This design was run with modified .lib files in place of the original ASAP7 PDK's. Gate delays, capacitances and power were changed (see the excerpt below), so these are not the results of the original ASAP7. The PDK's .lef, .gds and wire RC files are unchanged.

`config.mk`:
```
export PLATFORM = asap7
export DESIGN_NAME = semaforo_scheduler
export DESIGN_NICKNAME = d
export VERILOG_FILES = /design/src/rtl/semaforo_pkg.sv /design/src/rtl/semaforo_scheduler_rr_arbiter.sv /design/src/rtl/semaforo_scheduler.sv
export SDC_FILE = /design/constraint.sdc
export NUM_CORES = 1
export LEC_CHECK = 0
export BUFFER_PORTS_ARGS = -buffer_cell BUFx2_ASAP7_75t_R
export CAP_MARGIN = 20
export CORE_MARGIN = 2.5
export CORE_UTILIZATION = 35
export CORNER = TC
export CTS_BUF_LIST = BUFx2_ASAP7_75t_R
export DETAILED_ROUTE_END_ITERATION = 8
export PLACE_DENSITY_LB_ADDON = 0.1
export SLEW_MARGIN = 20
export SYNTH_ARGS = -nofsm -noshare
export SYNTH_HDL_FRONTEND = slang
export SYNTH_HIERARCHICAL = 1
export SYNTH_MINIMUM_KEEP_SIZE = 0
export SYNTH_SLANG_ARGS = --single-unit
export TC_NLDM_LIB_FILES = /design/modified/asap7sc7p5t_AO_RVT_TT_nldm_211120.lib /design/modified/asap7sc7p5t_INVBUF_RVT_TT_nldm_220122.lib /design/modified/asap7sc7p5t_OA_RVT_TT_nldm_211120.lib /design/modified/asap7sc7p5t_SIMPLE_RVT_TT_nldm_211120.lib /design/modified/asap7sc7p5t_SEQ_RVT_TT_nldm_220123.lib
```
`constraint.sdc`:
```
# times in ps, capacitances in fF
create_clock -name i_clk -period 750 [get_ports i_clk]
set_input_delay 37.5 -clock i_clk [delete_from_list [all_inputs] [get_ports i_clk]]
set_output_delay 37.5 -clock i_clk [all_outputs]
set_load 1 [all_outputs]
```
`src/rtl/semaforo_pkg.sv`:
```
// Shared lamp encodings, FSM state type and small elaboration-time helpers
// for the traffic-light phase scheduler.
package semaforo_pkg;

    localparam logic [1:0] LAMP_GREEN  = 2'b00;
    localparam logic [1:0] LAMP_YELLOW = 2'b01;
    localparam logic [1:0] LAMP_RED    = 2'b10;

    typedef enum logic [1:0] {
        ST_ALL_RED = 2'd0,
        ST_GREEN   = 2'd1,
        ST_YELLOW  = 2'd2
    } state_t;

    function automatic int max3(input int a, input int b, input int c);
        int m;
        m = (a > b) ? a : b;
        return (m > c) ? m : c;
    endfunction

    // Bit width able to hold values 0..v-1, never narrower than one bit.
    function automatic int width_for(input int v);
        return (v <= 2) ? 1 : $clog2(v);
    endfunction

endpackage

```
`src/rtl/semaforo_scheduler_rr_arbiter.sv`:
```
// Combinational round-robin picker: first pending phase after the last granted
// one, wrapping modulo NUM_PHASES.
module rr_arbiter #(
    parameter  int NUM_PHASES = 4,
    localparam int AW         = $clog2(NUM_PHASES)
) (
    input  logic [NUM_PHASES-1:0] i_pending,
    input  logic [AW-1:0]         i_last,
    output logic                  o_valid,
    output logic [AW-1:0]         o_winner
);

    logic [AW:0]           w_sum  [NUM_PHASES];
    logic [AW-1:0]         w_cand [NUM_PHASES];
    logic [NUM_PHASES-1:0] w_hit;

    // Candidate gi is the phase (gi+1) steps after the last grant.
    genvar gi;
    generate
        for (gi = 0; gi < NUM_PHASES; gi++) begin : g_cand
            assign w_sum[gi]  = {1'b0, i_last} + (AW+1)'(gi + 1);
            assign w_cand[gi] = (w_sum[gi] >= (AW+1)'(NUM_PHASES))
                              ? AW'(w_sum[gi] - (AW+1)'(NUM_PHASES))
                              : w_sum[gi][AW-1:0];
            assign w_hit[gi]  = i_pending[w_cand[gi]];
        end
    endgenerate

    always_comb begin
        o_valid  = |w_hit;
        o_winner = i_last;
        for (int k = NUM_PHASES - 1; k >= 0; k--) begin
            if (w_hit[k]) o_winner = w_cand[k];
        end
    end

endmodule

```
`src/rtl/semaforo_scheduler.sv`:
```
// Traffic-light scheduler: one phase green at a time, round-robin service of
// latched requests with min/max green, yellow and all-red clearance intervals.
module semaforo_scheduler
    import semaforo_pkg::*;
#(
    parameter  int NUM_PHASES  = 4,
    parameter  int MIN_GREEN   = 4,
    parameter  int MAX_GREEN   = 10,
    parameter  int YELLOW_TIME = 2,
    parameter  int ALLRED_TIME = 1,
    localparam int AW          = $clog2(NUM_PHASES)
) (
    input  logic                    i_clk,
    input  logic                    i_rst_n,
    input  logic [NUM_PHASES-1:0]   i_req,
    output logic [2*NUM_PHASES-1:0] o_light,
    output logic [NUM_PHASES-1:0]   o_grant,
    output logic [AW-1:0]           o_active_phase,
    output logic                    o_phase_start
);

    localparam int TMAX = max3(MAX_GREEN - 1, YELLOW_TIME - 1, ALLRED_TIME - 1);
    localparam int TW   = width_for(TMAX + 1);

    state_t                r_state;
    logic [TW-1:0]         r_timer;
    logic [NUM_PHASES-1:0] r_pending;
    logic [AW-1:0]         r_active;
    logic                  r_phase_start;

    state_t                w_state_next;
    logic [TW-1:0]         w_timer_next;
    logic [NUM_PHASES-1:0] w_pending_next;
    logic [AW-1:0]         w_active_next;
    logic                  w_start_next;

    logic                  w_valid;
    logic [AW-1:0]         w_winner;
    logic [NUM_PHASES-1:0] w_active_onehot;
    logic [NUM_PHASES-1:0] w_winner_onehot;
    logic [NUM_PHASES-1:0] w_green_mask;
    logic                  w_other_pending;
    int                    w_tval;

    rr_arbiter #(
        .NUM_PHASES (NUM_PHASES)
    ) u_rr_arbiter (
        .i_pending (r_pending),
        .i_last    (r_active),
        .o_valid   (w_valid),
        .o_winner  (w_winner)
    );

    assign w_tval = int'(r_timer);

    always_ff @(posedge i_clk or negedge i_rst_n) begin
        if (!i_rst_n) begin
            r_state       <= ST_ALL_RED;
            r_timer       <= '0;
            r_pending     <= '0;
            r_active      <= AW'(NUM_PHASES - 1);
            r_phase_start <= 1'b0;
        end else begin
            r_state       <= w_state_next;
            r_timer       <= w_timer_next;
            r_pending     <= w_pending_next;
            r_active      <= w_active_next;
            r_phase_start <= w_start_next;
        end
    end

    always_comb begin
        w_state_next    = r_state;
        w_active_next   = r_active;
        w_start_next    = 1'b0;
        w_active_onehot = '0;
        w_active_onehot[r_active] = 1'b1;
        w_winner_onehot = '0;
        w_green_mask    = (r_state == ST_GREEN) ? w_active_onehot : '0;
        w_other_pending = |(r_pending & ~w_active_onehot);

        case (r_state)
            ST_ALL_RED: begin
                if (w_tval >= ALLRED_TIME - 1 && w_valid) begin
                    w_state_next  = ST_GREEN;
                    w_active_next = w_winner;
                    w_start_next  = 1'b1;
                    w_winner_onehot[w_winner] = 1'b1;
                end
            end
            ST_GREEN: begin
                // Only yield when someone else waits; own demand extends up to MAX_GREEN.
                if (w_tval >= MIN_GREEN - 1 && w_other_pending &&
                    (!i_req[r_active] || w_tval >= MAX_GREEN - 1)) begin
                    w_state_next = ST_YELLOW;
                end
            end
            ST_YELLOW: begin
                if (w_tval >= YELLOW_TIME - 1) w_state_next = ST_ALL_RED;
            end
            default: w_state_next = ST_ALL_RED;
        endcase

        if (w_state_next != r_state) begin
            w_timer_next = '0;
        end else if (w_tval < TMAX) begin
            w_timer_next = r_timer + 1'b1;
        end else begin
            w_timer_next = r_timer;
        end

        // Clearing on green entry takes priority over a same-cycle request.
        w_pending_next = (r_pending | (i_req & ~w_green_mask)) & ~w_winner_onehot;
    end

    genvar gi;
    generate
        for (gi = 0; gi < NUM_PHASES; gi++) begin : g_lamp
            logic w_lit;
            assign w_lit = (r_state != ST_ALL_RED) && (r_active == AW'(gi));
            assign o_grant[gi] = w_lit;
            assign o_light[2*gi +: 2] = !w_lit ? LAMP_RED :
                                        (r_state == ST_GREEN) ? LAMP_GREEN : LAMP_YELLOW;
        end
    endgenerate

    assign o_active_phase = r_active;
    assign o_phase_start  = r_phase_start;

endmodule

```
`asap7_excerpts/config.mk`:
```
# From asap7/config.mk (excerpt)
# A value set with ?= is a default, which the design's own settings replace.
export DONT_USE_CELLS          = *x1p*_ASAP7* *xp*_ASAP7*
export DONT_USE_CELLS          += SDF* ICG*
export IO_PLACER_H             ?= M4
export IO_PLACER_V             ?= M5
export PLACE_DENSITY ?= 0.60
export MIN_ROUTING_LAYER       ?= M2
export MIN_CLK_ROUTING_LAYER   ?= M4
export MAX_ROUTING_LAYER       ?= M7
```
`asap7_excerpts/tech.lef`:
```
# From asap7/lef/asap7_tech_1x_201209.lef (excerpt)
LAYER M2
  TYPE ROUTING ;
  DIRECTION HORIZONTAL ;
  WIDTH 0.018 ;
  PITCH 0.045 0.036 ;
END M2
LAYER M3
  TYPE ROUTING ;
  DIRECTION VERTICAL ;
  PITCH 0.036 ;
  WIDTH 0.018 ;
END M3
LAYER M4
  TYPE ROUTING ;
  DIRECTION HORIZONTAL ;
  PITCH 0.048 ;
  WIDTH 0.024 ;
END M4
LAYER M5
  TYPE ROUTING ;
  DIRECTION VERTICAL ;
  PITCH 0.048 ;
  WIDTH 0.024 ;
END M5
LAYER M6
  TYPE ROUTING ;
  DIRECTION HORIZONTAL ;
  PITCH 0.064 ;
  WIDTH 0.032 ;
END M6
LAYER M7
  TYPE ROUTING ;
  DIRECTION VERTICAL ;
  PITCH 0.064 ;
  WIDTH 0.032 ;
  TYPE ROUTING ;
  DIRECTION VERTICAL ;
END M7
# From asap7/lef/asap7sc7p5t_28_R_1x_220121a.lef (excerpt)
SITE asap7sc7p5t
  CLASS CORE ;
  SIZE 0.054 BY 0.270 ;
END asap7sc7p5t
```
`asap7_excerpts/setRC.tcl`:
```
# From asap7/setRC.tcl (excerpt)
# Resistance in kohm and capacitance in fF, per um of wire. Final timing uses extracted values instead.
set_layer_rc -layer M2 -resistance 4.62311E-02 -capacitance 1.84542E-01
set_layer_rc -layer M3 -resistance 3.63251E-02 -capacitance 1.53955E-01
set_layer_rc -layer M4 -resistance 2.03083E-02 -capacitance 1.89434E-01
set_layer_rc -layer M5 -resistance 1.93005E-02 -capacitance 1.71593E-01
set_layer_rc -layer M6 -resistance 1.18619E-02 -capacitance 1.76146E-01
set_layer_rc -layer M7 -resistance 1.25311E-02 -capacitance 1.47030E-01
set_wire_rc -signal -resistance 3.23151E-02 -capacitance 1.73323E-01
set_wire_rc -clock -resistance 5.13971E-02 -capacitance 1.44549E-01
```
`asap7_excerpts/modified/cells.lib`:
```
/* modified .lib (not the original values) */
/* Excerpt of the modified library that the flow read. Cells: for some kinds of gate, the type with
   the most instances after synthesis (run 1). Some cells of the worst setup path after synthesis
   (run 1) are included. Some of that path's arcs have their delay table, with only the index points
   near the path's slews and loads. Where several tables fit an arc's edges, the slowest sets its
   delay; tables that set no delay on this path are left out. Further tables are examples, with
   their first few index points only. All files have the units and conditions of the first.
   Everything else is left out. */
/* /design/modified/asap7sc7p5t_AO_RVT_TT_nldm_211120.lib (modified) */
library (asap7sc7p5t_AO_RVT_TT_nldm_211120) {
  delay_model : table_lookup;
  capacitive_load_unit (1,ff);
  leakage_power_unit : "1pW";
  time_unit : "1ps";
  voltage_unit : "1V";
  nom_voltage : 0.7;
  lu_table_template (delay_template_7x7_x1) {
    variable_1 : input_net_transition;
    variable_2 : total_output_net_capacitance;
  }
  cell (AOI211x1_ASAP7_75t_R) {
    area : 0.17496;
    pin (Y) {
      direction : output;
      function : "(!A1 * !B * !C) + (!A2 * !B * !C)";
      max_capacitance : 46.08;
      timing () {
        related_pin : "A2";
        timing_sense : negative_unate;
        timing_type : combinational;
        cell_fall (delay_template_7x7_x1) {
          index_1 ("10, 20");
          index_2 ("0.72, 1.44");
          values ( \
            "15.3982, 19.3919", \
            "18.3143, 22.3106" \
          );
        }
      }
    }
    pin (A1) {
      direction : input;
      capacitance : 0.763857;
    }
    pin (A2) {
      direction : input;
      capacitance : 0.841704;
    }
    pin (B) {
      direction : input;
      capacitance : 0.819025;
    }
    pin (C) {
      direction : input;
      capacitance : 0.896697;
    }
  }
  cell (AOI21x1_ASAP7_75t_R) {
    area : 0.11664;
    leakage_power () {
      value : 79.9842;
    }
    pin (Y) {
      direction : output;
      function : "(!A1 * !B) + (!A2 * !B)";
      max_capacitance : 23.04;
    }
    pin (A1) {
      direction : input;
      capacitance : 1.03464;
    }
    pin (A2) {
      direction : input;
      capacitance : 0.895859;
    }
    pin (B) {
      direction : input;
      capacitance : 1.05496;
    }
  }
}
/* /design/modified/asap7sc7p5t_INVBUF_RVT_TT_nldm_220122.lib (modified) */
library (asap7sc7p5t_INVBUF_RVT_TT_nldm_211120) {
  lu_table_template (delay_template_7x7_x1) {
    variable_1 : input_net_transition;
    variable_2 : total_output_net_capacitance;
  }
  power_lut_template (power_template_7x7_x1) {
    variable_1 : input_transition_time;
    variable_2 : total_output_net_capacitance;
  }
  cell (BUFx2_ASAP7_75t_R) {
    area : 0.0729;
    leakage_power () {
      value : 91.4054;
    }
    pin (Y) {
      direction : output;
      function : "A";
      max_capacitance : 92.16;
      timing () {
        related_pin : "A";
        timing_sense : positive_unate;
        timing_type : combinational;
        cell_rise (delay_template_7x7_x1) {
          index_1 ("5, 10, 20");
          index_2 ("1.44, 2.88");
          values ( \
            "15.9394, 19.0601", \
            "17.6125, 20.6677", \
            "20.6532, 23.729" \
          );
        }
      }
    }
    pin (A) {
      direction : input;
      capacitance : 0.411395;
    }
  }
  cell (INVx1_ASAP7_75t_R) {
    area : 0.04374;
    leakage_power () {
      value : 24.5562;
    }
    pin (Y) {
      direction : output;
      function : "!A";
      max_capacitance : 46.08;
      timing () {
        related_pin : "A";
        timing_sense : negative_unate;
        timing_type : combinational;
        cell_rise (delay_template_7x7_x1) {
          index_1 ("5, 10");
          index_2 ("0.72, 1.44");
          values ( \
            "6.76901, 9.64443", \
            "8.52537, 11.3836" \
          );
        }
      }
      internal_power () {
        related_pin : "A";
        rise_power (power_template_7x7_x1) {
          index_1 ("5, 10, 20");
          index_2 ("0.72, 1.44, 2.88");
          values ( \
            "0.133734, 0.137233, 0.139597", \
            "0.127861, 0.131162, 0.132173", \
            "0.125802, 0.127888, 0.132036" \
          );
        }
      }
    }
    pin (A) {
      direction : input;
      capacitance : 0.483544;
    }
  }
}
/* /design/modified/asap7sc7p5t_OA_RVT_TT_nldm_211120.lib (modified) */
library (asap7sc7p5t_OA_RVT_TT_nldm_211120) {
  lu_table_template (delay_template_7x7_x1) {
    variable_1 : input_net_transition;
    variable_2 : total_output_net_capacitance;
  }
  cell (OA21x2_ASAP7_75t_R) {
    area : 0.10206;
    leakage_power () {
      value : 110.25;
    }
    pin (Y) {
      direction : output;
      function : "(A1 * B) + (A2 * B)";
      max_capacitance : 92.16;
      timing () {
        related_pin : "B";
        timing_sense : positive_unate;
        timing_type : combinational;
        when : "(A1 * !A2)";
        cell_rise (delay_template_7x7_x1) {
          index_1 ("20, 40");
          index_2 ("1.44, 2.88");
          values ( \
            "37.8486, 43.3537", \
            "43.9428, 49.5149" \
          );
        }
      }
    }
    pin (A1) {
      direction : input;
      capacitance : 0.549137;
    }
    pin (A2) {
      direction : input;
      capacitance : 0.579042;
    }
    pin (B) {
      direction : input;
      capacitance : 0.566927;
    }
  }
}
/* /design/modified/asap7sc7p5t_SIMPLE_RVT_TT_nldm_211120.lib (modified) */
library (asap7sc7p5t_SIMPLE_RVT_TT_nldm_211120) {
  lu_table_template (delay_template_7x7_x1) {
    variable_1 : input_net_transition;
    variable_2 : total_output_net_capacitance;
  }
  power_lut_template (power_template_7x7_x1) {
    variable_1 : input_transition_time;
    variable_2 : total_output_net_capacitance;
  }
  cell (AND3x1_ASAP7_75t_R) {
    area : 0.08748;
    leakage_power () {
      value : 41.3116;
    }
    pin (Y) {
      direction : output;
      function : "(A * B * C)";
      max_capacitance : 46.08;
      timing () {
        related_pin : "A";
        timing_sense : positive_unate;
        timing_type : combinational;
        cell_rise (delay_template_7x7_x1) {
          index_1 ("5, 10");
          index_2 ("0.72, 1.44");
          values ( \
            "30.0074, 35.1893", \
            "31.7826, 37.0293" \
          );
        }
      }
    }
    pin (A) {
      direction : input;
      capacitance : 0.62514;
    }
    pin (B) {
      direction : input;
      capacitance : 0.586196;
    }
    pin (C) {
      direction : input;
      capacitance : 0.585427;
    }
  }
  cell (NAND2x1_ASAP7_75t_R) {
    area : 0.08748;
    leakage_power () {
      value : 58.3907;
    }
    pin (Y) {
      direction : output;
      function : "(!A) + (!B)";
      max_capacitance : 46.08;
      timing () {
        related_pin : "A";
        timing_sense : negative_unate;
        timing_type : combinational;
        cell_rise (delay_template_7x7_x1) {
          index_1 ("40, 80");
          index_2 ("0.72, 1.44");
          values ( \
            "29.8641, 35.4484", \
            "40.8677, 48.7865" \
          );
        }
      }
      internal_power () {
        related_pin : "B";
        rise_power (power_template_7x7_x1) {
          index_1 ("5, 10");
          index_2 ("0.72, 1.44");
          values ( \
            "0.273392, 0.284267", \
            "0.262636, 0.271157" \
          );
        }
      }
    }
    pin (A) {
      direction : input;
      capacitance : 0.881263;
    }
    pin (B) {
      direction : input;
      capacitance : 0.881395;
    }
  }
  cell (NOR2x1_ASAP7_75t_R) {
    area : 0.08748;
    leakage_power () {
      value : 34.4664;
    }
    pin (Y) {
      direction : output;
      function : "(!A * !B)";
      max_capacitance : 46.08;
      timing () {
        related_pin : "A";
        timing_sense : negative_unate;
        timing_type : combinational;
        cell_rise (delay_template_7x7_x1) {
          index_1 ("5, 10");
          index_2 ("0.72, 1.44, 2.88");
          values ( \
            "12.155, 15.8294, 23.068", \
            "14.1242, 17.8276, 25.1039" \
          );
        }
      }
    }
    pin (A) {
      direction : input;
      capacitance : 0.931265;
    }
    pin (B) {
      direction : input;
      capacitance : 0.945977;
    }
  }
  cell (OR3x1_ASAP7_75t_R) {
    area : 0.08748;
    leakage_power () {
      value : 53.3447;
    }
    pin (Y) {
      direction : output;
      function : "(A) + (B) + (C)";
      max_capacitance : 46.08;
    }
    pin (A) {
      direction : input;
      capacitance : 0.579679;
    }
    pin (B) {
      direction : input;
      capacitance : 0.542001;
    }
    pin (C) {
      direction : input;
      capacitance : 0.542281;
    }
  }
  cell (OR5x2_ASAP7_75t_R) {
    area : 0.13122;
    pin (Y) {
      direction : output;
      function : "(A) + (B) + (C) + (D) + (E)";
      max_capacitance : 92.16;
      timing () {
        related_pin : "B";
        timing_sense : positive_unate;
        timing_type : combinational;
        cell_fall (delay_template_7x7_x1) {
          index_1 ("10, 20, 40");
          index_2 ("2.88, 5.76");
          values ( \
            "79.0006, 90.2762", \
            "81.9575, 93.2679", \
            "88.0216, 99.342" \
          );
        }
      }
    }
    pin (A) {
      direction : input;
      capacitance : 0.506763;
    }
    pin (B) {
      direction : input;
      capacitance : 0.460088;
    }
    pin (C) {
      direction : input;
      capacitance : 0.458281;
    }
    pin (D) {
      direction : input;
      capacitance : 0.459769;
    }
    pin (E) {
      direction : input;
      capacitance : 0.496069;
    }
  }
  cell (TIEHIx1_ASAP7_75t_R) {
    area : 0.04374;
    leakage_power () {
      value : 0.333197;
    }
    pin (H) {
      direction : output;
      function : "1";
    }
  }
  cell (XOR2x2_ASAP7_75t_R) {
    area : 0.16038;
    leakage_power () {
      value : 155.542;
    }
    pin (Y) {
      direction : output;
      function : "(A * !B) + (!A * B)";
      max_capacitance : 92.16;
      timing () {
        related_pin : "A";
        timing_sense : positive_unate;
        timing_type : combinational;
        when : "!B";
        cell_rise (delay_template_7x7_x1) {
          index_1 ("5, 10");
          index_2 ("1.44, 2.88");
          values ( \
            "35.1639, 41.1276", \
            "37.0054, 42.9649" \
          );
        }
      }
    }
    pin (A) {
      direction : input;
      capacitance : 0.893212;
    }
    pin (B) {
      direction : input;
      capacitance : 0.94287;
    }
  }
}
/* /design/modified/asap7sc7p5t_SEQ_RVT_TT_nldm_220123.lib (modified) */
library (asap7sc7p5t_SEQ_RVT_TT_nldm_220123) {
  lu_table_template (delay_template_7x7) {
    variable_1 : input_net_transition;
    variable_2 : total_output_net_capacitance;
  }
  power_lut_template (passive_power_template_7x1) {
    variable_1 : input_transition_time;
  }
  cell (DFFASRHQNx1_ASAP7_75t_R) {
    area : 0.37908;
    leakage_power () {
      value : 141.392;
    }
    pin (QN) {
      direction : output;
      function : "IQN";
      max_capacitance : 46.08;
      timing () {
        related_pin : "CLK";
        timing_sense : non_unate;
        timing_type : rising_edge;
        cell_fall (delay_template_7x7) {
          index_1 ("5, 10, 20");
          index_2 ("1.44, 2.88, 5.76");
          values ( \
            "94.1755, 108.89, 130.645", \
            "96.9698, 111.692, 133.447", \
            "102.411, 117.136, 138.895" \
          );
        }
      }
    }
    pin (CLK) {
      direction : input;
      capacitance : 0.388835;
      internal_power () {
        when : "(!D * !RESETN * !SETN * !QN)";
        rise_power (passive_power_template_7x1) {
          index_1 ("5, 10, 20");
          values ( \
            "0.435233, 0.430496, 0.422542" \
          );
        }
      }
    }
    pin (D) {
      direction : input;
      capacitance : 0.47181;
    }
    pin (RESETN) {
      direction : input;
      capacitance : 0.621424;
    }
    pin (SETN) {
      direction : input;
      capacitance : 0.906738;
    }
    ff (IQN,IQNN) {
      clear : "!SETN";
      clocked_on : "CLK";
      next_state : "!D";
      preset : "!RESETN";
    }
  }
}
```
(results with the modified .lib)
## The excerpt's cells in the synthesized netlist (run 1)

Cells by type:

| cell | count | area of all instances (µm²) |
|---|---|---|
| INVx1 | 25 | 1.094 |
| DFFASRHQNx1 | 13 | 4.928 |
| NAND2x1 | 8 | 0.700 |
| AND3x1 | 7 | 0.612 |
| AOI21x1 | 5 | 0.583 |
| NOR2x1 | 5 | 0.437 |
| OR3x1 | 5 | 0.437 |
| BUFx2 | 5 | 0.364 |
| OA21x2 | 3 | 0.306 |
| XOR2x2 | 2 | 0.321 |
| AOI211x1 | 1 | 0.175 |
| OR5x2 | 1 | 0.131 |
| TIEHIx1 | 1 | 0.044 |
| types not in the excerpt (21) | 39 | 4.709 |
| total | 120 | 14.842 |

## Slew, load and delay along the worst setup path after synthesis (run 1)

No wires, ideal clock.

- Kind: register to register
- Launch clock arrival: 0.0 ps

Arc by arc:

| cell | arc | edge in and out | input transition (ps) | output load (fF) | arc delay (ps) | arrival at the output (ps) |
|---|---|---|---|---|---|---|
| DFFASRHQNx1 | CLK -> QN | rise -> fall | 0.0 | 4.51 | 118.4 | 118.4 |
| NAND2x1 | A -> Y | fall -> rise | 78.6 | 0.57 | 38.8 | 157.3 |
| OA21x2 | B -> Y | rise -> rise | 38.4 | 0.83 | 41.1 | 198.3 |
| AOI211x1 | A2 -> Y | rise -> fall | 15.3 | 1.04 | 18.7 | 217.1 |
| OR5x2 | B -> Y | fall -> fall | 23.9 | 4.15 | 88.1 | 305.2 |
| NAND2x2 | A -> Y | fall -> rise | 42.1 | 0.47 | 26.3 | 331.5 |

- Data arrival time: 331.5 ps
- Required time: 706.2 ps
- Setup slack: 374.7 ps

(results with the modified .lib)
==> results of run 1 <==
per-stage QoR:
stage	cell area [sq um]	total power [mW]	hold slack (ps)	util [%]
floorplan	15.4	0.163	-5.70	-
global placement	17.0	0.168	25.5	42.6
detailed placement	17.0	0.169	24.8	42.6
CTS	17.6	0.181	11.2	44.0
global route	17.6	0.188	8.96	44.0
finish	17.6	0.179	12.1	44.0
synth_stat cells (2+ instances only):
cell type / number
OA21x2_ASAP7_75t_R: 3
OAI21x1_ASAP7_75t_R: 2
XOR2x2_ASAP7_75t_R: 2
DFFASRHQNx1_ASAP7_75t_R: 13
NOR2x1_ASAP7_75t_R: 5
AND2x2_ASAP7_75t_R: 5
BUFx12f_ASAP7_75t_R: 2
AO21x1_ASAP7_75t_R: 5
AND3x1_ASAP7_75t_R: 7
OA211x2_ASAP7_75t_R: 2
OR4x1_ASAP7_75t_R: 3
BUFx6f_ASAP7_75t_R: 2
INVx1_ASAP7_75t_R: 25
OR3x1_ASAP7_75t_R: 5
AOI21x1_ASAP7_75t_R: 5
NAND2x1_ASAP7_75t_R: 8
AO32x1_ASAP7_75t_R: 2
AND5x1_ASAP7_75t_R: 2
AND3x2_ASAP7_75t_R: 3
BUFx2_ASAP7_75t_R: 5
worst reg2reg max path, stage by stage, from the launching register on:
cell and delay [ps]:
DFFASRHQNx1_ASAP7_75t_R 175, NAND2x1_ASAP7_75t_R 60, OA21x2_ASAP7_75t_R 46, AOI211x1_ASAP7_75t_R 22, OR5x2_ASAP7_75t_R 93, NAND2x2_ASAP7_75t_R 28
sequential cells by signal (all words and copies together), names as in the netlist:
signal,count
o_phase_start,1
r_state,2
r_pending,4
o_active_phase,2
r_timer,4
layout make-up:
| type | count | area share, % |
|---|---|---|
| multi-input combinational | 70 | 42.1 |
| sequential | 13 | 28.0 |
| timing repair buffer | 24 | 9.96 |
| tap | 46 | 7.63 |
| inverter | 27 | 7.39 |
| tie | 13 | 3.24 |
| clock buffer | 4 | 1.66 |
cells by family (layout without fill, tap and decap cells):
| family | count (synthesis) | count (layout) | share of synthesized area, % |
|---|---|---|---|
| other cells | 1 | 13 | 0.295 |
| simple gates | 44 | 44 | 28.3 |
| xor+xnor | 2 | 2 | 2.16 |
| compound gates | 24 | 24 | 19.4 |
| buf+inv | 36 | 55 | 16.7 |
| flops | 13 | 13 | 33.2 |
repair_timing:
action                     4_1_cts  5_1_grt
hold buffers                     4        0
hold endpoints to repair        13        0
setup buffers                    0        0
gates resized for setup          0        0
setup endpoints to repair        0        0
worst max-delay path by stage:
stage	start	endpoint	slack, ps	depth (start not counted)
6_report	o_active_phase[0]	r_state[1]	297	5
5_1_grt	o_active_phase[0]	r_state[1]	288	5
4_1_cts	o_active_phase[0]	r_state[1]	301	5
3_5_place_dp	o_active_phase[0]	r_state[1]	297	5
3_3_place_gp	o_active_phase[0]	r_state[1]	301	5
2_1_floorplan	o_active_phase[0]	r_state[1]	375	5
per-layer routing:
layer | vias to the layer above | GRT usage (%) | part of all wire [%] | wire (um)
M7 | - | 0 | 0 | 0
M6 | 0 | 0 | 0 | 0
M5 | 0 | 0.607 | 2.8 | 9
M4 | 11 | 1.19 | 7.8 | 25
M3 | 56 | 5.59 | 45 | 146
M2 | 599 | 7.28 | 43 | 140
M1 | 441 | - | - | -
report_power, final:
part	switching, mW	internal (mW)	total [mW]	leakage (nW)
registers	0.0157	0.0508	0.0665	1.12
logic	0.0444	0.0563	0.101	5.22
clock network	0.00549	0.00638	0.0119	0.183
total	0.0656	0.113	0.179	6.53
==> results, run 1 <==
- The clock reaches the later pin of the worst-skew pair after 36 ps.
- Subtracting the final worst setup slack from the clock period gives 453 ps.
- The floorplan step set the die width to 11.5 um.
- After the last flow step, the layout net total stands at 158.
- The library cells used most frequently in the layout, excluding fill and tap cells, are BUFx2_ASAP7_75t_R (28), INVx1_ASAP7_75t_R (25), DFFASRHQNx1_ASAP7_75t_R (13), TIEHIx1_ASAP7_75t_R (13), NAND2x1_ASAP7_75t_R (8).
- The number of distinct library cells after synthesis is 34.
- The worst-case IR drop observed on VDD is 2.00 mV.
- In this run the critical register-to-register path is captured at r_state[1].
- The clock tree root buffer cell is BUFx2_ASAP7_75t_R.
- For this design the ratio of total power to cell area is 10200 nW/um^2.
- The first-pass GRT wire length is 522 um.
- The largest net degree at the start of global routing is 15.
- For this design the top-level I/O count stands at 21.
- The required arrival time at the worst endpoint is 757 ps.
- From bottom edge to top edge, the die measures 11.5 um.
- The worst register-to-register path begins at o_active_phase[0].
- The number of cells on the worst reg-to-reg path is 5.
- For this block, the initial DRC count from the detailed router was 12.
- The final setup violation count is 0.
- The largest total area in the synthesized netlist belongs to DFFASRHQNx1_ASAP7_75t_R.
- The count of nets left with antenna violations after detail routing is 0.
- After global routing the overflow that remains totals 0.
- Counting flops with an async set or reset pin after synthesis yields a share of 100%.
- The biggest fanout along the worst timing path is 14.
- The sequential area share after synthesis is 33.2%.
- In this run, synthesis produced a sequential element count of 13.
- Walking the worst path, the cells encountered are NAND2x1, OA21x2, AOI211x1, OR5x2, NAND2x2.
- Setup repair after global routing left no endpoint under its margin.
- The maximum count of clock buffers along a single path is 2.
- In the routed design, unresolved DRC markers number 0.
- At the pin with the least slew margin, the transition time is 194 ps.
- The initial standard-cell utilization of the core is 37.2%.
- The final layout contains routed wiring with a total length of 322 um.
- The category of the critical setup timing path is reg -> reg.
- Together, buffers and inverters on the worst path number 0.
- The final-report max-slew violation count is 0.
- The data arrival time at the worst-slack endpoint is 460 ps.
- The diode insertion count for antenna repair is 0.
- The total area inside the core boundary comes to 39.9 sq um.
- Input and output buffers added on the ports amount to 20.
- For this design the static power due to leakage is 6.53 nW.
- The type of destination of the critical path is a flop.
- The number of standard cells in the final layout excluding fillers is 197.
- The initialized floorplan defines 23 standard-cell rows.
- The critical path's top delay family is simple AND/OR/NAND/NOR gates.
- The area of all sequential standard cells is 4.93 sq um.
- The final RePlAce weighted congestion is 0.493.
- At the placement stage, the worst setup path has a slack of 297 ps.
- Leaving out fill and tap cells, the most frequent cell in the layout is BUFx2_ASAP7_75t_R.
- The count of max-cap constraint violations is 0.
- The share of post-route cells with drive strength above 1 is 34.4%.
- In this run the biggest area consumer among cell types represents 33.2% of the synthesized area.
- The filler cell count is 220.
- In the routed layout, each cell is associated on average with a via count of 5.62.
- Relative to the synthesized area, the layout overhead comes to 18.4%.
- The max-slew headroom at the worst pin is 39.3%.
- The final sum of negative setup slack is 0 ps.
- The routed wirelength normalized by instance count is 1.63 um.
- The most used flip-flop cell after synthesis is DFFASRHQNx1_ASAP7_75t_R.
- Counting every sink on the clock net gives 13.
- The detailed-placement wirelength estimate is 260 um.
- The delay contributed by the slowest stage of the critical path is 175 ps.
- The total number of vias is 1107.
- The capture endpoint of the worst hold path is r_pending[2].
- The area used by multi-input combinational logic is 7.39 sq um.
- The worst path meets setup with 297 ps of slack.
- CTS built an H-tree with a depth of 1.
- After detailed placement, the design holds a cell count of 189.
- The flow ran to the end, and the final reports show no timing, DRC or antenna violations.
- The maximum frequency from static timing analysis is 2210 MHz.
- The number of global-route vias before repair is 991.
- For this run, the detailed router's first-pass iteration total came to 2.
- In this run the register-to-register setup slack is 297 ps.
- The floorplan step defined a die boundary enclosing 133 sq um.
- The type of the most critical hold path is in -> reg.
- After synthesis, the mean cell area works out to 0.124 sq um.
- The worst hold path was traced through 3 stages.
- The number of warning messages in the yosys log is 33.
- The kind of start point of the critical path is a flop.
- The library cell contributing the largest single delay on the critical path is DFFASRHQNx1_ASAP7_75t_R.
- Clock-pin slew was measured on the worst setup and hold paths at 20 ps.
- The worst hold path begins at i_req[2].
- The final-report hold violation count was 0.
- The TritonCTS buffer count is 3.
- In the synthesized netlist, the number of instances is 120.
- TritonCTS built the clock tree.
- The worst-case clock skew is 2.51 ps.
- Ranked by total cell area, the synthesized netlist is headed by DFFASRHQNx1_ASAP7_75t_R (33%), INVx1_ASAP7_75t_R (7.4%), NAND2x1_ASAP7_75t_R (4.7%).
- The netlist area before placement is 14.8 sq um.
- In the global route stage, overall resource usage came out at 3.03%.
- After layout, the worst path uses 60.3% of the clock period.
Note: power is estimated with default switching activity, not from simulation.
==> run 2, diff against run 1 <==
==> constraint.sdc (replaced) <==
# times in ps, capacitances in fF
create_clock -name i_clk -period 365 [get_ports i_clk]
set_input_delay 18.25 -clock i_clk [delete_from_list [all_inputs] [get_ports i_clk]]
set_output_delay 18.25 -clock i_clk [all_outputs]
set_load 1 [all_outputs]
(results with the modified .lib)
==> results, run 2 (synthesis gave the netlist of run 1 again) <==
- The filler cell count is 243 (was 220).
- The final critical-path share of the clock period is 95.1% (was 60.3%).
- The most common library cell in the layout ignoring fill and taps is BUFx2_ASAP7_75t_R (unchanged).
- The total length of routed wires is 324 um (was 322 um).
- The required arrival time at the worst endpoint is 396 ps (was 757 ps).
- The number of H-tree levels came to 1 (unchanged).
- The maximum VDD drop is 5.32 mV (was 2.00 mV).
- The number of global-route vias before repair is 1143 (was 991).
- Most used cells in the layout excluding fill and tap cells: BUFx2_ASAP7_75t_R (30), INVx1_ASAP7_75t_R (25), BUFx3_ASAP7_75t_R (18), DFFASRHQNx1_ASAP7_75t_R (13), TIEHIx1_ASAP7_75t_R (13) (was BUFx2_ASAP7_75t_R (28), INVx1_ASAP7_75t_R (25), DFFASRHQNx1_ASAP7_75t_R (13), TIEHIx1_ASAP7_75t_R (13), NAND2x1_ASAP7_75t_R (8)).
- The wire length the detailed router placed on M2 is 133 um (was 140 um).
- The number of detailed-routing iterations run before antenna repair is 2 (unchanged).
- The die area is 133 sq um (unchanged).
- The worst-case clock skew was 2.15 ps (was 2.51 ps).
- The number of DRC markers after the initial detailed-route iteration is 41 (was 12).
- The area of all sequential standard cells is 4.93 sq um (unchanged).
- The area used by multi-input combinational logic is 7.39 sq um (unchanged).
- The initial standard-cell utilization of the core came to 37.2% (unchanged).
- The final RePlAce weighted congestion is 0.486 (was 0.493).
- The M2 usage in global routing was 6.59% (was 7.28%).
- The portion of total power attributed to sequential cells is 27.5% (was 37.2%).
- The count of buffer and inverter cells on the critical path was 2 (was 0).
- The total number of vias came to 1195 (was 1107).
- The net switching fraction of the power is 34.6% (was 36.7%).
- The height of the die is 11.5 um (unchanged).
- The post-route cell area is 19.6 sq um (was 17.6 sq um).
- The max-slew headroom at the worst pin is 81.9% (was 39.3%).
- The routed wire length on M4 was 25 um (unchanged).
- The placed standard-cell area is 18.9 sq um (was 17.0 sq um).
- The maximum count of clock buffers along a single path is 2 (unchanged).
- The register-to-register setup slack came to 18 ps (was 297 ps).
- The critical path's top delay family was simple AND/OR/NAND/NOR gates (unchanged).
- The routed wirelength normalized by instance count came to 1.48 um (was 1.63 um).
- The global-route M4 utilization is 1.40% (was 1.19%).
- The post-route DRC violation count is 0 (unchanged).
- The post-route worst hold slack is 6.45 ps (was 12.1 ps).
- The CTS tree is built (unchanged).
- The clock network power share came to 6.2% (was 6.6%).
- The maximum frequency from static timing analysis is 2880 MHz (was 2210 MHz).
- The largest net degree at the start of global routing was 15 (unchanged).
- The diode insertion count for antenna repair is 0 (unchanged).
- The kind of start point of the critical path is a flop (unchanged).
- The library cell contributing the largest single delay on the critical path is DFFASRHQNx1_ASAP7_75t_R (unchanged).
- The detailed-placement wirelength estimate is 273 um (was 260 um).
- The minimum clock period after layout is 347 ps (was 453 ps).
- The slew at the pin closest to its max-slew limit was 58.0 ps (was 194 ps).
- The number of vias per cell is 5.46 (was 5.62).
- The category of the critical setup timing path is reg -> reg (unchanged).
- The power share of the combinational group is 66.4% (was 56.2%).
- The layout overhead on the synthesized area was 31.9% (was 18.4%).
- The die extent in x came to 11.5 um (unchanged).
- The final setup violation count is 0 (unchanged).
- The count of nets left with antenna violations after detail routing was 0 (unchanged).
- The residual overflow from global routing was 0 (unchanged).
- The total number of clock tree sinks is 13 (unchanged).
- The delay contributed by the slowest stage of the critical path is 96 ps (was 175 ps).
- The share of post-route cells with drive strength above 1 is 42.8% (was 34.4%).
- The total power density per cell area is 20800 nW/um^2 (was 10200 nW/um^2).
- The area of the core is 39.9 sq um (unchanged).
- Setup repair after global routing missed its margin: false (unchanged).
- The count of buffers inserted at the top-level ports is 20 (unchanged).
- The final-report hold violation count is 0 (unchanged).
- The global-route track usage on M3 is 6.00% (was 5.59%).
- The layer with the highest usage is M2 (unchanged).
- The final-report max-slew violation count is 0 (unchanged).
- The clock-pin slew reported for the worst setup and hold paths after clock tree synthesis was 20 ps (about the same).
- The type of the most critical hold path is in -> reg (unchanged).
- The first-pass GRT wire length is 536 um (was 522 um).
- Ordered cell list for the critical path: BUFx6f, NAND2x1, OA21x2, AOI211x1, OR5x2, BUFx3, AND3x2 (was NAND2x1, OA21x2, AOI211x1, OR5x2, NAND2x2).
- Run status: completed (unchanged).
- The clock latency reported for the late side of the worst-skew pair came to 36 ps (about the same).
- The final net count came to 180 (was 158).
- The final sum of negative setup slack is 0 ps (unchanged).
- The I/O pin total is 21 (unchanged).
- The data arrival time at the worst-slack endpoint was 378 ps (was 460 ps).
- The type of destination of the critical path was a flop (unchanged).
- The biggest fanout along the worst timing path is 14 (unchanged).
- The count of max-cap constraint violations is 0 (unchanged).
- The total global routing track utilization is 3.03% (about the same).
- The switching power total was 0.141 mW (was 0.0656 mW).
- The amount of wire on M3 after detailed routing is 153 um (was 146 um).
- The internal power is 0.267 mW (was 0.113 mW).
- The cell leakage power was 8.69 nW (was 6.53 nW).
- The number of placement rows is 23 (unchanged).
- The TritonCTS buffer count came to 3 (unchanged).
- The clock tree root buffer cell is BUFx2_ASAP7_75t_R (unchanged).
- Biggest registers after layout: r_pending: 4 flops, r_timer: 4 flops (unchanged).
## run 2: area by class of cell
type / instances / share of cell area [%]
inverters: 27 / 6.63
clock buffers: 4 / 1.49
repair buffers: 46 / 19.2
well taps: 46 / 6.85
multi-input cells: 70 / 37.8
tie cells: 13 / 2.90
flip-flops and latches: 13 / 25.2
## run 2: per-layer routing
metal / vias to the layer above / share of wire (%)
M7: - / 0
M6: 0 / 0
M5: 0 / 3.4
M4: 15 / 7.7
M3: 56 / 47
M2: 639 / 41
M1: 485 / -
## run 2: through the flow
step	util [%]	setup slack (ps)	power (mW)	cells
after floorplan	-	-2.73	0.334	132
after global placement	47.2	19.8	0.387	209
after detailed placement	47.2	19.0	0.386	209
after CTS	49.1	18.7	0.411	219
after global routing	49.1	11.9	0.426	219
final	49.1	18.0	0.408	219
## run 2: path summary, 6_finish.rpt
kind	end	depth (start not counted)	startpoint
max	r_timer[0]	7	o_active_phase[0]
min	r_pending[2]	4	i_req[2]
max reg2reg	r_timer[0]	7	o_active_phase[0]
min reg2reg	r_pending[0]	2	r_pending[0]
max in group asynchronous	o_active_phase[0]	5	i_rst_n
min in group asynchronous	r_timer[0]	5	i_rst_n
## run 2: power groups by stage
stage                     clock network (mW)  registers (mW)  logic [mW]
after global placement                     0           0.114       0.273
after CTS                             0.0252           0.112       0.274
after global routing                  0.0268           0.113       0.287
after floorplan                            0           0.120       0.214
after detailed placement                   0           0.114       0.272
final                                 0.0251           0.112       0.271
## run 2: worst register-to-register path, stage by stage (launching register included)
cell and delay (ps):
DFFASRHQNx1_ASAP7_75t_R 96, BUFx6f_ASAP7_75t_R 30, NAND2x1_ASAP7_75t_R 19, OA21x2_ASAP7_75t_R 37, AOI211x1_ASAP7_75t_R 19, OR5x2_ASAP7_75t_R 90, BUFx3_ASAP7_75t_R 27, AND3x2_ASAP7_75t_R 23
## run 2: repair_timing
action                                  in CTS  in global routing
setup buffers                                0                  0
endpoints found under the setup margin       0                  0
hold endpoints to repair                    15                  0
hold buffers                                 6                  0
resized for setup                            0                  0
==> run 3, diff against run 2 <==
--- a/config.mk
+++ b/config.mk
@@ -5,6 +5,7 @@
 export SDC_FILE = /design/constraint.sdc
 export NUM_CORES = 1
 export LEC_CHECK = 0
+export ABC_AREA = 1
 export BUFFER_PORTS_ARGS = -buffer_cell BUFx2_ASAP7_75t_R
 export CAP_MARGIN = 20
 export CORE_MARGIN = 2.5
(results with the modified .lib)
==> results, run 3 <==
- The count of max-cap constraint violations is 0 (unchanged).
- The first-pass GRT wire length is 723 um (was 536 um).
- The maximum frequency from static timing analysis is 2830 MHz (was 2880 MHz).
- Top cell types by occurrence after synthesis: INVx1_ASAP7_75t_R (37), NAND2x1_ASAP7_75t_R (21), NOR2x1_ASAP7_75t_R (17), AOI21x1_ASAP7_75t_R (15), DFFASRHQNx1_ASAP7_75t_R (13) (was INVx1_ASAP7_75t_R (25), DFFASRHQNx1_ASAP7_75t_R (13), NAND2x1_ASAP7_75t_R (8), AND3x1_ASAP7_75t_R (7)).
- The routed wirelength normalized by instance count came to 1.53 um (was 1.48 um).
- The count of buffers inserted at the top-level ports is 20 (unchanged).
- The number of distinct library cells after synthesis came to 27 (was 34).
- The number of global-route vias before repair is 1474 (was 1143).
- The area of the core is 55.5 sq um (was 39.9 sq um).
- The kind of start point of the critical path was a flop (unchanged).
- The critical path's top delay family was simple AND/OR/NAND/NOR gates (unchanged).
- The number of DRC markers after the initial detailed-route iteration is 44 (was 41).
- The number of standard cells in the final layout excluding fillers was 283 (was 219).
- The number of warning messages in the yosys log was 33 (unchanged).
- The total power density per cell area is 22700 nW/um^2 (was 20800 nW/um^2).
- The post-route worst hold slack is 9.46 ps (was 6.45 ps).
- Setup repair after global routing missed its margin: true (was false).
- Cell types occupying the most area after synthesis: DFFASRHQNx1_ASAP7_75t_R (24%), NAND2x1_ASAP7_75t_R (8.9%), AOI21x1_ASAP7_75t_R (8.5%) (was DFFASRHQNx1_ASAP7_75t_R (33%), INVx1_ASAP7_75t_R (7.4%), NAND2x1_ASAP7_75t_R (4.7%)).
- The total global routing track utilization is 3.41% (was 3.03%).
- The diode insertion count for antenna repair is 0 (unchanged).
- The data arrival time at the worst-slack endpoint is 363 ps (was 378 ps).
- The number of H-tree levels came to 1 (unchanged).
- The die area is 160 sq um (was 133 sq um).
- The total number of vias is 1480 (was 1195).
- Ordered cell list for the critical path: BUFx3, INVx8, INVx8, NAND2x2, NAND2x2, INVx2, NAND2x2, OR3x1, INVx1, NOR2x2, INVx4, NAND2x2, AOI211x1 (was BUFx6f, NAND2x1, OA21x2, AOI211x1, OR5x2, BUFx3, AND3x2).
- Most used cells in the layout excluding fill and tap cells: INVx1_ASAP7_75t_R (35), BUFx2_ASAP7_75t_R (27), BUFx3_ASAP7_75t_R (26), NAND2x1_ASAP7_75t_R (20) (was BUFx2_ASAP7_75t_R (30), INVx1_ASAP7_75t_R (25), BUFx3_ASAP7_75t_R (18), DFFASRHQNx1_ASAP7_75t_R (13), TIEHIx1_ASAP7_75t_R (13)).
- The layout overhead on the synthesized area was 25.4% (was 31.9%).
- The instance count on the critical path is 13 (was 7).
- The endpoint of the worst setup timing path was r_timer[3] (was r_timer[0]).
- The start of the worst register-to-register path is o_active_phase[0] (unchanged).
- The category of the critical setup timing path was reg -> reg (unchanged).
- The switching power total is 0.254 mW (was 0.141 mW).
- The max-slew headroom at the worst pin came to 72.5% (was 81.9%).
- The final setup violation count is 0 (unchanged).
- The I/O pin total came to 21 (unchanged).
- The portion of total power attributed to sequential cells is 18.9% (was 27.5%).
- The sequential area share after synthesis is 24.0% (was 33.2%).
- The final net count is 236 (was 180).
- The final-report max-slew violation count came to 0 (unchanged).
- The dominant cell type by area after synthesis is DFFASRHQNx1_ASAP7_75t_R (unchanged).
- The count of placed standard cells including taps is 272 (was 209).
- By instance count, the cell type seen most on the critical path is NAND2x2_ASAP7_75t_R.
- The CTS tree is built (unchanged).
- The initial standard-cell utilization of the core is 37.0% (was 37.2%).
- The type of the most critical hold path is in -> reg (unchanged).
- Biggest registers after layout: r_pending: 4 flops, r_timer: 4 flops (unchanged).
- The netlist area before placement was 20.6 sq um (was 14.8 sq um).
- The type of destination of the critical path is a flop (unchanged).
- The count of nets left with antenna violations after detail routing is 0 (unchanged).
- The final-report hold violation count came to 0 (unchanged).
- The number of placement rows is 27 (was 23).
- The die extent in x is 12.7 um (was 11.5 um).
- The final RePlAce weighted congestion is 0.548 (was 0.486).
- The mean instance size in the synthesized netlist is 0.119 sq um (was 0.124 sq um).
- The detailed-placement wirelength estimate is 366 um (was 273 um).
- The net switching fraction of the power came to 43.4% (was 34.6%).
- The number of detailed-routing iterations run before antenna repair is 2 (unchanged).
- The placed standard-cell area is 24.7 sq um (was 18.9 sq um).
- The filler cell count was 310 (was 243).
- The cell leakage power is 11.2 nW (was 8.69 nW).
- The required arrival time at the worst endpoint is 375 ps (was 396 ps).
- The number of storage elements in the synthesis netlist is 13 (unchanged).
- The clock tree root buffer cell is BUFx2_ASAP7_75t_R (unchanged).
- The delay contributed by the slowest stage of the critical path is 92 ps (was 96 ps).
- The slew at the pin closest to its max-slew limit is 88.1 ps (was 58.0 ps).
- The maximum VDD drop is 4.46 mV (was 5.32 mV).
- The biggest fanout along the worst timing path is 5 (was 14).
- The capture point of the worst reg-to-reg path is r_timer[3] (was r_timer[0]).
- The most common library cell in the layout ignoring fill and taps was INVx1_ASAP7_75t_R (was BUFx2_ASAP7_75t_R).
- The clock latency reported for the late side of the worst-skew pair is 38 ps (was 36 ps).
- The residual overflow from global routing was 0 (unchanged).
- The cell depth of the worst flop-to-flop path is 13 (was 7).
- The minimum clock period after layout was 354 ps (was 347 ps).
- The final critical-path share of the clock period is 96.9% (was 95.1%).
- The share of post-route cells with drive strength above 1 is 41.5% (was 42.8%).
- Run status: completed (unchanged).
- The launching element of the worst setup path is o_active_phase[0] (unchanged).
- The height of the die is 12.7 um (was 11.5 um).
- The worst-case clock skew is 2.79 ps (was 2.15 ps).
- The post-route cell area is 25.8 sq um (was 19.6 sq um).
- The number of vias per cell is 5.23 (was 5.46).
- The power share of the combinational group is 76.9% (was 66.4%).
- The total number of clock tree sinks was 13 (unchanged).
- The share of async-settable or async-resettable flops after synthesis is 100% (unchanged).
- The TritonCTS buffer count was 3 (unchanged).
- The number of instances in the synthesized netlist is 173 (was 120).
- The total length of routed wires is 433 um (was 324 um).
- The maximum count of clock buffers along a single path is 2 (unchanged).
- The most instantiated flip-flop cell in the synthesis netlist is DFFASRHQNx1_ASAP7_75t_R (unchanged).
- The post-route DRC violation count was 0 (unchanged).
- The clock-pin slew reported for the worst setup and hold paths after clock tree synthesis is 23 ps (was 20 ps).
- The library cell contributing the largest single delay on the critical path is DFFASRHQNx1_ASAP7_75t_R (unchanged).
- The dominant cell by count in the synthesized netlist is INVx1_ASAP7_75t_R (unchanged).
- The internal power was 0.331 mW (was 0.267 mW).
- The largest net degree at the start of global routing is 14 (was 15).
- The register-to-register setup slack is 11 ps (was 18 ps).
- The clock network power share is 4.2% (was 6.2%).
- The share of the synthesized area in the top cell type was 24.0% (was 33.2%).
- The count of buffer and inverter cells on the critical path was 6 (was 2).
==> run 3: repair_timing <==
item | in CTS | in global routing
endpoints found under the hold margin | 13 | 0
gates resized for setup | 1 | 5
hold buffers | 4 | 0
pin swaps | 0 | 8
setup buffers | 0 | 3
setup endpoints to repair | 1 | 10
==> run 3: worst min-delay path by stage <==
| stage | from | to | cells after the start |
|---|---|---|---|
| floorplan | i_rst_n | o_active_phase[0] | 0 |
| CTS | i_req[2] | r_pending[2] | 4 |
| global route | i_req[3] | r_pending[3] | 4 |
| detailed placement | i_rst_n | r_timer[2] | 1 |
| finish | i_req[2] | r_pending[2] | 4 |
| global placement | i_rst_n | r_timer[0] | 1 |
==> run 3: cell families after synthesis <==
group	after synthesis	share of synthesized area, %
AO/OA/AOI/OAI	39	24.3
XOR/XNOR	2	1.56
AND/OR/NAND/NOR	61	30.5
buffers and inverters	57	19.5
flip-flops	13	24.0
other	1	0.213
==> run 3: power by group through the flow <==
stage / combinational (mW) / sequential [mW] / clock (mW)
2_1_floorplan: 0.362 / 0.113 / 0
3_3_place_gp: 0.433 / 0.113 / 0
3_5_place_dp: 0.435 / 0.113 / 0
4_1_cts: 0.438 / 0.111 / 0.0256
5_1_grt: 0.474 / 0.112 / 0.0261
6_report: 0.450 / 0.111 / 0.0245
==> run 3: stage by stage <==
stage / worst slack [ps] / TNS, ps / utilization, % / total power, mW
floorplan: -26.3 / -201 / - / 0.475
detailed placement: -5.28 / -29.2 / 44.5 / 0.548
global placement: -0.195 / -0.322 / 44.5 / 0.545
CTS: 1.01 / 0 / 45.7 / 0.574
global route: -4.89 / -22.4 / 46.4 / 0.612
finish: 11.4 / 0 / 46.4 / 0.585
==> run 3: area by class of cell <==
type / count / area (sq um) / share of cell area, %
clock buffers: 3 / 0.219 / 0.848
clock inverters: 1 / 0.0729 / 0.283
inverters: 45 / 2.35 / 9.11
multi-input cells: 102 / 11.8 / 45.6
flip-flops and latches: 13 / 4.93 / 19.1
well taps: 54 / 1.57 / 6.11
tie cells: 13 / 0.569 / 2.21
repair buffers: 52 / 4.32 / 16.7
==> run 3: worst min-delay path, delay by kind of cell <==
family,cells,cell delay (ps)
AOI/OAI and AO/OA,2,31
buffers and inverters,2,24
==> run 3: per-layer routing <==
metal	global-route usage, %	wire [um]
M3	6.87	221
M7	0	0
M2	7.48	169
M5	0.797	14
M4	1.29	28
M6	0	0
